<file path="src/rtl/xbee_gps_pkg.sv">
// rtl/xbee_gps_pkg.sv - shared state encoding, select constants and timing helper
package xbee_gps_pkg;

  typedef enum logic [1:0] {
    STABLE     = 2'd0,
    WAIT_QUIET = 2'd1,
    SWITCH     = 2'd2,
    GUARD      = 2'd3
  } state_t;

  localparam logic SEL_GPS  = 1'b0;
  localparam logic SEL_XBEE = 1'b1;

  // Clock cycles per UART bit; integer division, caller keeps it >= 2.
  function automatic int bit_cycles(input int clk_hz, input int baud);
    return clk_hz / baud;
  endfunction

endpackage

</file>
<file path="src/rtl/xbee_gps_select_ctrl_sync_2ff.sv">
// rtl/xbee_gps_select_ctrl_sync_2ff.sv - two-flop synchronizer with configurable reset value
module sync_2ff #(
  parameter logic RESET_VAL = 1'b0
) (
  input  logic clk,
  input  logic resetn,
  input  logic d,
  output logic q
);

  logic meta;

  // Two back-to-back flops; both load RESET_VAL so an idle line reads idle out of reset.
  always_ff @(posedge clk) begin
    if (!resetn) begin
      meta <= RESET_VAL;
      q    <= RESET_VAL;
    end else begin
      meta <= d;
      q    <= meta;
    end
  end

endmodule

</file>
<file path="src/rtl/xbee_gps_select_ctrl.sv">
// rtl/xbee_gps_select_ctrl.sv - Xbee/GPS mux select sequencer; optional forced switch via FORCE_SWITCH_EN
module xbee_gps_select_ctrl
  import xbee_gps_pkg::*;
#(
  parameter int CLK_HZ             = 50000000,
  parameter int BAUD               = 9600,
  parameter int IDLE_BITS          = 12,
  parameter int GUARD_BITS         = 2,
  parameter int FORCE_TIMEOUT_BITS = 1000
) (
  input  logic Clk,
  input  logic RstN,
  input  logic SelReq,
  input  logic RPITx,
  input  logic GpsTx,
  input  logic XbeeTx,
  output logic XbeeGpsSelect,
  output logic Switching,
  output logic SwitchDone,
  output logic ForcedSwitch
);

  localparam int BIT_CYCLES  = bit_cycles(CLK_HZ, BAUD);
  localparam int IDLE_LIMIT  = IDLE_BITS * BIT_CYCLES;
  localparam int GUARD_LIMIT = GUARD_BITS * BIT_CYCLES;
  localparam int QW          = $clog2(IDLE_LIMIT + 1);
  localparam int GW          = $clog2(GUARD_LIMIT + 1);

  localparam logic [QW-1:0] IDLE_MAX   = QW'(IDLE_LIMIT);
  localparam logic [QW-1:0] IDLE_LAST  = QW'(IDLE_LIMIT - 1);
  localparam logic [GW-1:0] GUARD_LAST = GW'(GUARD_LIMIT - 1);

  logic req_s;
  logic rpi_s;
  logic gps_s;
  logic xbee_s;

  state_t state_q;
  state_t state_d;

  logic          sel_q;
  logic          done_q;
  logic          quiet;
  logic          quiet_done;
  logic          guard_done;
  logic          timeout_done;
  logic          entering;
  logic [QW-1:0] quiet_cnt;
  logic [GW-1:0] guard_cnt;

  // The request idles at GPS and the UART lines idle high out of reset.
  sync_2ff #(.RESET_VAL(1'b0)) u_sync_req  (.clk(Clk), .resetn(RstN), .d(SelReq), .q(req_s));
  sync_2ff #(.RESET_VAL(1'b1)) u_sync_rpi  (.clk(Clk), .resetn(RstN), .d(RPITx),  .q(rpi_s));
  sync_2ff #(.RESET_VAL(1'b1)) u_sync_gps  (.clk(Clk), .resetn(RstN), .d(GpsTx),  .q(gps_s));
  sync_2ff #(.RESET_VAL(1'b1)) u_sync_xbee (.clk(Clk), .resetn(RstN), .d(XbeeTx), .q(xbee_s));

  assign quiet      = rpi_s & gps_s & xbee_s;
  // The quiet window completes on the cycle the count would reach the limit.
  assign quiet_done = quiet && (quiet_cnt == IDLE_LAST);
  assign guard_done = (guard_cnt == GUARD_LAST);
  assign entering   = (state_d != state_q);

  // Next-state selection; withdrawal of the request beats any switch decision.
  always_comb begin
    state_d = state_q;
    case (state_q)
      STABLE: begin
        if (req_s != sel_q) state_d = WAIT_QUIET;
      end
      WAIT_QUIET: begin
        if (req_s == sel_q)                  state_d = STABLE;
        else if (quiet_done || timeout_done) state_d = SWITCH;
      end
      SWITCH: begin
        state_d = GUARD;
      end
      GUARD: begin
        if (guard_done) state_d = STABLE;
      end
      default: begin
        state_d = STABLE;
      end
    endcase
  end

  // State, select flop and done pulse; the target is latched as "the other side" so late request edges are ignored.
  always_ff @(posedge Clk) begin
    if (!RstN) begin
      state_q <= STABLE;
      sel_q   <= SEL_GPS;
      done_q  <= 1'b0;
    end else begin
      state_q <= state_d;
      done_q  <= (state_q == GUARD) && guard_done;
      if (state_q == SWITCH) begin
        sel_q <= (sel_q == SEL_GPS) ? SEL_XBEE : SEL_GPS;
      end
    end
  end

  // Quiet window counter: any low line restarts the window in full; saturates at the limit.
  always_ff @(posedge Clk) begin
    if (!RstN) begin
      quiet_cnt <= '0;
    end else if (entering || (state_q != WAIT_QUIET) || !quiet) begin
      quiet_cnt <= '0;
    end else if (quiet_cnt != IDLE_MAX) begin
      quiet_cnt <= quiet_cnt + QW'(1);
    end
  end

  // Guard counter: runs only while holding the new select.
  always_ff @(posedge Clk) begin
    if (!RstN) begin
      guard_cnt <= '0;
    end else if (entering || (state_q != GUARD)) begin
      guard_cnt <= '0;
    end else if (!guard_done) begin
      guard_cnt <= guard_cnt + GW'(1);
    end
  end

`ifdef FORCE_SWITCH_EN
  localparam int TIMEOUT_LIMIT = FORCE_TIMEOUT_BITS * BIT_CYCLES;
  localparam int TW            = $clog2(TIMEOUT_LIMIT + 1);
  localparam logic [TW-1:0] TIMEOUT_LAST = TW'(TIMEOUT_LIMIT - 1);

  logic [TW-1:0] timeout_cnt;
  logic          force_pend;
  logic          forced_q;

  assign timeout_done = (state_q == WAIT_QUIET) && (timeout_cnt == TIMEOUT_LAST);

  // Timeout counter: every cycle spent waiting for quiet, regardless of line activity.
  always_ff @(posedge Clk) begin
    if (!RstN) begin
      timeout_cnt <= '0;
    end else if (entering || (state_q != WAIT_QUIET)) begin
      timeout_cnt <= '0;
    end else if (!timeout_done) begin
      timeout_cnt <= timeout_cnt + TW'(1);
    end
  end

  // Remember why we left WAIT_QUIET; a coincident quiet completion counts as a normal switch.
  always_ff @(posedge Clk) begin
    if (!RstN) begin
      force_pend <= 1'b0;
      forced_q   <= 1'b0;
    end else begin
      if ((state_q == WAIT_QUIET) && (state_d == SWITCH)) begin
        force_pend <= !quiet_done;
      end
      if (state_q == SWITCH) begin
        forced_q <= force_pend;
      end
    end
  end

  assign ForcedSwitch = forced_q;
`else
  logic cfg_unused;

  assign cfg_unused   = (FORCE_TIMEOUT_BITS > 0);
  assign timeout_done = 1'b0;
  assign ForcedSwitch = 1'b0;
`endif

  assign XbeeGpsSelect = sel_q;
  assign Switching     = (state_q != STABLE);
  assign SwitchDone    = done_q;

endmodule

</file>
<file path="config.mk">
export PLATFORM = ihp-sg13g2
export DESIGN_NAME = xbee_gps_select_ctrl
export DESIGN_NICKNAME = d
export VERILOG_FILES = /design/src/rtl/xbee_gps_pkg.sv /design/src/rtl/xbee_gps_select_ctrl_sync_2ff.sv /design/src/rtl/xbee_gps_select_ctrl.sv
export SDC_FILE = /design/constraint.sdc
export NUM_CORES = 1
export LEC_CHECK = 0
export BUFFER_PORTS_ARGS = -buffer_cell sg13g2_buf_1
export CAP_MARGIN = 5
export CORE_MARGIN = 24
export CORE_UTILIZATION = 40
export CTS_CLUSTER_DIAMETER = 40
export CTS_CLUSTER_SIZE = 6
export DETAILED_ROUTE_END_ITERATION = 16
export SYNTH_ARGS = -nofsm -noshare
export SYNTH_HDL_FRONTEND = slang
export SYNTH_HIERARCHICAL = 1
export SYNTH_SLANG_ARGS = --single-unit
</file>
<file path="constraint.sdc">
create_clock -name Clk -period 2.35 [get_ports Clk]
set_input_delay 0.3525 -clock Clk [delete_from_list [all_inputs] [get_ports Clk]]
set_output_delay 0.3525 -clock Clk [all_outputs]
set_load 0.03 [all_outputs]
</file>
### After elaboration in Yosys (flattened, before gate mapping)

Cells that the tools add are included.

* output and inout bits: 4
* register bits: 42
* word-level logic and storage cells: 45

* bitwise operators: 3
* reduce and logical (&&, ||, !) cells: 10
* multiplexer cells: 6
* equality and inequality tests: 11
* $add $sub $neg: 2

Operator list (count)
* $add A16 B1 Y16 const B: 1
* $eq A16 B16 Y1 const B: 1
* $ne A16 B16 Y1 const B: 1
* $add A14 B1 Y14 const B: 1
* $eq A14 B14 Y1 const B: 1
* $mux W2: 4
* $pmux W2 S4: 1
* $eq A2 B2 Y1 const B: 2
* $reduce_or A2 Y1: 2
* $logic_or A1 B1 Y1: 3
* $and A1 B1 Y1: 2
* $eq A2 B1 Y1 const B: 1
* $logic_and A1 B1 Y1: 2
* $logic_not A2 Y1: 1
* $ne A2 B1 Y1 const B: 1
* $ne A2 B2 Y1: 1
* $ne A2 B2 Y1 const B: 1
* $reduce_bool A2 Y1: 1
* $eq A1 B1 Y1: 1
* $logic_not A1 Y1: 1
* $mux W1: 1
* $ne A1 B1 Y1: 1
* $not A1 Y1: 1

### Depth between registers and ports, before layout

* depth in word-level cells: 10
* gate-level depth with buffers: 7
* gate-level depth less buffers: 5

### Cells and area by module

The synthesis kept the hierarchy.

By module, submodules not included
* xbee_gps_select_ctrl: instances 1, area each 3019.2 um^2, cells an instance 168
* sync_2ff: instances 4, area each 123.4 um^2, cells an instance 5

### Worst setup path before layout

Ideal clock, no wire load.

* path type: flip-flop to flip-flop
* from: register sel_q, in the netlist XbeeGpsSelect
* to: register quiet_cnt[13]
* setup time: 122 ps
* stages on the path, launching flop included: 8
* setup slack: 1221 ps
* period minus slack after synthesis: 1129 ps
* arrival time: 1007 ps
* path through: dfrbpq_1 > xor2_1 > nand3b_1 > or2_1 > buf_2 > or2_2 > buf_8 > nor2_1

* longest elaborated chain between the ends: 7
* elaborated cells on any way between the ends: 9
* those cells by class: eq/ne (3); mux (3); reduce/logical (3)

RTL lines
* start: declaration: line xbee_gps_select_ctrl.sv:41 `logic sel_q;`
* start signal: assignment: line xbee_gps_select_ctrl.sv:96 `sel_q <= (sel_q == SEL_GPS) ? SEL_XBEE : SEL_GPS;`
* $eq A1 B1 Y1 or $ne A1 B1 Y1 (tied branches): line xbee_gps_select_ctrl.sv:71, xbee_gps_select_ctrl.sv:68
* $mux W2, on equally long branches: line xbee_gps_select_ctrl.sv:71, xbee_gps_select_ctrl.sv:68
* $pmux W2 S4 (*): line xbee_gps_select_ctrl.sv:66 `case (state_q)`
* $ne A2 B2 Y1 (*): line xbee_gps_select_ctrl.sv:61 `assign entering = (state_d != state_q);`
* $logic_or A1 B1 Y1 (*) (2 in a row): line xbee_gps_select_ctrl.sv:105 `end else if (entering || (state_q != WAIT_QUIET) || !quiet) begin`
* $reduce_or A2 Y1 (no line) (*)
* end signal: assignment: line xbee_gps_select_ctrl.sv:108 `quiet_cnt <= quiet_cnt + QW'(1);`
* end: declaration: line xbee_gps_select_ctrl.sv:48 `logic [QW-1:0] quiet_cnt;`

Mark *: on every way between the ends. The rest lies on a longest branch, timed or not.
A chain may end at the register's enable or synchronous reset.

### Final worst setup path

* from: register quiet_cnt[8]
* to: register quiet_cnt[13]

* longest elaborated chain between the ends: 9
* elaborated cells on any way between the ends: 11
* those cells by class: add/sub (1); eq/ne (3); mux (3); reduce/logical (4)

RTL lines
* $eq A16 B16 Y1: line xbee_gps_select_ctrl.sv:59 `assign quiet_done = quiet && (quiet_cnt == IDLE_LAST);`
* $logic_and A1 B1 Y1: line xbee_gps_select_ctrl.sv:59
* $mux W2: line xbee_gps_select_ctrl.sv:72 `else if (quiet_done || timeout_done) state_d = SWITCH;`
* $mux W2: line xbee_gps_select_ctrl.sv:71 `if (req_s == sel_q) state_d = STABLE;`
* $pmux W2 S4: line xbee_gps_select_ctrl.sv:66
* $ne A2 B2 Y1: line xbee_gps_select_ctrl.sv:61
* $logic_or A1 B1 Y1 (2 in a row): line xbee_gps_select_ctrl.sv:105
* $reduce_or A2 Y1 (no line)

Parallel ways exist; a longest one is shown, timed or not.

==> results.cfg <==
[outcome]
result_of_the_run = finished, final reports clean

[worst_setup_path]
worst_r2r_path_depth = 6
critical_path_arrival_ns = 1.41
timing.critical_path.depth = 6
regToRegEndpoint = quiet_cnt[13]$_SDFFE_PP0P_
ff2ff_setup_slack_ns = 1.04
timing.critical_path.to_type = flop
timing.critical_path.max_delay_family = simple AND/OR/NAND/NOR gates
worst_path_max_delay_cell = sg13g2_dfrbpq_1
cp_slowest_stage_delay_ns = 0.23
crit_chain = nor4_1 > nand4_1 > nor4_2 > or2_2 > buf_1 > nor2_1
setup.worst_path.class = reg -> reg
critPathBufInv = 1
path_max_fanout = 8
cp_data_required_time_ns = 2.46
critPathLaunchType = flop
r2r_start = quiet_cnt[8]$_SDFFE_PP0P_

[clock_network]
post-cts-setup-buffer-count = 0
cts_inserted_buffers = 9
clock_path_buffers = 2
tritoncts = built
clock_latency_ns = 0.22
clock-root-buffer = sg13g2_buf_4
hold_buffers = 0
cts.sink_count = 42
cts_resized = 0
clk_pin_slew_worst_setup_hold_paths_ns = 0.05
cts_max_level = 3

[floorplan]
die_span_y_um = 142
width_of_the_die_um = 142
initial_utilization_pct = 41.4
pin_count = 10
placement_rows = 24
die_area_um2 = 20100
core_region_area_um2 = 8490
tapcells = 0

[placed_design]
gp_congestion = 0.482
detailedPlace.worstSlack_ns = 1.01
port_buffers = 8
place.detailed.instances = 230
dpl-instance-area_um2 = 3800
dp_hpwl_um = 3010

[timing]
max_fanout_violation_count = 0
grt_setup_unrepaired = false
report.final.slew_viol_count = 0
post-route-min-period_ns = 1.31
final_min_period_over_clock_period_pct = 55.6
hold_viol_final = 0
worst_slew_margin_relative_to_its_limit_pct = 91.4
finalHoldWorstSlack_ns = 0.259
setup_slack_ns = 1.04
setup_tns_ns = 0
report.final.setup_viol = 0
max_freq_mhz = 766
finClkSkew_ns = 0.00464
transition_time_of_the_tightest_slew_check_pin_ns = 0.215

[final_layout]
final_net_count = 247
fillCellCount = 511
stdcell_area_um2 = 3960
share_of_layout_cells_above_drive_strength_1_pct = 5.31
antenna_cells_inserted = 0
area_growth_syn_to_layout_pct = 12.7
layout.cells.non_filler = 245
post_layout_utilization_of_the_core_pct = 46.6

[logic_synthesis]
postSynthAreaPerCell_um2 = 18.7
synth_area_leaders = sg13g2_dfrbpq_1 (59%), sg13g2_xor2_1 (7.9%), sg13g2_nor2_1 (6.6%), sg13g2_xnor2_1 (4.1%), sg13g2_nand2_1 (3.3%)
synth.ff_latch_count = 42
syn-cell-area_um2 = 3510
synth_commonest_cells = sg13g2_dfrbpq_1 (42), sg13g2_nor2_1 (32), sg13g2_xor2_1 (19)
syn_inst_count = 188
proportion_of_synthesized_chip_area_in_sequential_cells_pct = 58.6
yosys.area.top_type = sg13g2_dfrbpq_1
post-synth-top-area-fraction_pct = 58.6
yosysUniqueCellTypes = 27
synth_warnings = 7
synth-main-ff-cell = sg13g2_dfrbpq_1
synth.most_common_cell = sg13g2_dfrbpq_1

[global_routing]
antenna_found_initial = 0
first_global_vias = 1258
grt_first_pass_wirelength_um = 6830
grt_overflow_total = 0
global_route.usage.total_pct = 3.10
grt_start_max_net_pins = 9

[worst_hold_path]
min_path_type = reg -> reg
worst_hold_path_cell_count = 1
worstHoldEndpoint = u_sync_req/q$_SDFF_PN0_
hp-start = u_sync_req/meta$_SDFF_PN0_

[job]
max_cap_viol_count = 0

[routing]
wl_per_cell_um = 16.3
antenna_violating_nets_post_route = 0
drt_drc_violations_left = 0
drt-initial-drc-count = 79
vias_per_cell = 4.91
finalWirelength_um = 4000
routed_via_count = 1203
pre_repair_dr_iteration_count = 4

[power_and_ir_drop]
p_sw_share_pct = 13.2
pwr-share-seq_pct = 75.0
switching_power_mw = 0.170
p_int_mw = 1.11
report.power.total_mw = 1.28
max_rail_drop_vdd_v = 0.00219
comb_power_share_pct = 1.3
power.leakage_nw = 293
power.density_cell_area_nw_per_um2 = 324
clock_power_share_pct = 23.7
==> kinds of logic after synthesis <==
group	share of synthesized area (%)
compound gates	1.29
flops	58.6
other cells	1.24
buf+inv	2.48
simple gates	24.4
xor+xnor	12.0
==> power groups by stage <==
stage	registers, mW	logic [mW]	clock network (mW)
2_1_floorplan	0.974	0.0123	0
3_3_place_gp	0.975	0.0157	0
3_5_place_dp	0.975	0.0159	0
4_1_cts	0.962	0.0159	0.320
5_1_grt	0.961	0.0197	0.348
6_report	0.963	0.0166	0.305
==> worst max path at each step <==
stage                                     startpoint                          to  slack [ns]
final                      quiet_cnt[8]$_SDFFE_PP0P_  quiet_cnt[13]$_SDFFE_PP0P_        1.04
after CTS                  quiet_cnt[8]$_SDFFE_PP0P_  quiet_cnt[13]$_SDFFE_PP0P_        1.00
after floorplan           XbeeGpsSelect$_SDFFE_PN0P_  quiet_cnt[13]$_SDFFE_PP0P_        1.22
after detailed placement                        RstN  quiet_cnt[13]$_SDFFE_PP0P_        1.01
after global routing       quiet_cnt[8]$_SDFFE_PP0P_  quiet_cnt[13]$_SDFFE_PP0P_        0.92
after global placement                          RstN  quiet_cnt[14]$_SDFFE_PP0P_        1.02
==> metal layers <==
| layer | GRT usage (%) | vias to the layer above | wire [um] |
|---|---|---|---|
| Metal5 | 0 | - | 0 |
| Metal2 | 7.56 | 483 | 2180 |
| Metal3 | 5.11 | 9 | 1770 |
| Metal1 | - | 711 | - |
| Metal4 | 0 | 0 | 56 |
==> flip-flops by register name, indices dropped and copies added, names as in the netlist <==
signal	count
u_sync_req/q	1
u_sync_xbee/q	1
u_sync_xbee/meta	1
state_q	2
XbeeGpsSelect	1
u_sync_req/meta	1
guard_cnt	14
u_sync_rpi/q	1
u_sync_rpi/meta	1
u_sync_gps/meta	1
SwitchDone	1
u_sync_gps/q	1
quiet_cnt	16
==> worst reg2reg max path, stage by stage, from the launching register on <==
cell,delay [ns]
sg13g2_dfrbpq_1,0.23
sg13g2_nor4_1,0.17
sg13g2_nand4_1,0.20
sg13g2_nor4_2,0.20
sg13g2_or2_2,0.16
sg13g2_buf_1,0.16
sg13g2_nor2_1,0.07
==> placed cells by master, fill, tap and decap left out <==
cell	instances
sg13g2_dfrbpq_1	42
sg13g2_tiehi	42
sg13g2_nor2_1	32
sg13g2_xor2_1	19
sg13g2_nand2_1	16
sg13g2_buf_1	11
sg13g2_xnor2_1	10
sg13g2_inv_1	10
sg13g2_nand2b_1	9
sg13g2_buf_4	9
sg13g2_nand4_1	8
sg13g2_nand3_1	7
sg13g2_and2_1	5
sg13g2_nor4_1	4
sg13g2_and4_1	4
sg13g2_nor2b_1	3
sg13g2_o21ai_1	3
sg13g2_or2_1	2
sg13g2_a21oi_1	2
sg13g2_nand3b_1	1
sg13g2_nor4_2	1
sg13g2_or2_2	1
sg13g2_nor3_2	1
sg13g2_nor2_2	1
sg13g2_or3_1	1
sg13g2_tielo	1
==> final cells by class <==
| type | count | area (um^2) | area share [%] |
|---|---|---|---|
| clock buffer | 9 | 131 | 3.30 |
| clock inverter | 6 | 32.7 | 0.825 |
| sequential | 42 | 2060 | 52.0 |
| timing repair buffer | 11 | 79.8 | 2.02 |
| tie | 43 | 312 | 7.88 |
| inverter | 4 | 21.8 | 0.550 |
| multi-input combinational | 130 | 1320 | 33.5 |
Power figures use the tool's default switching activity.
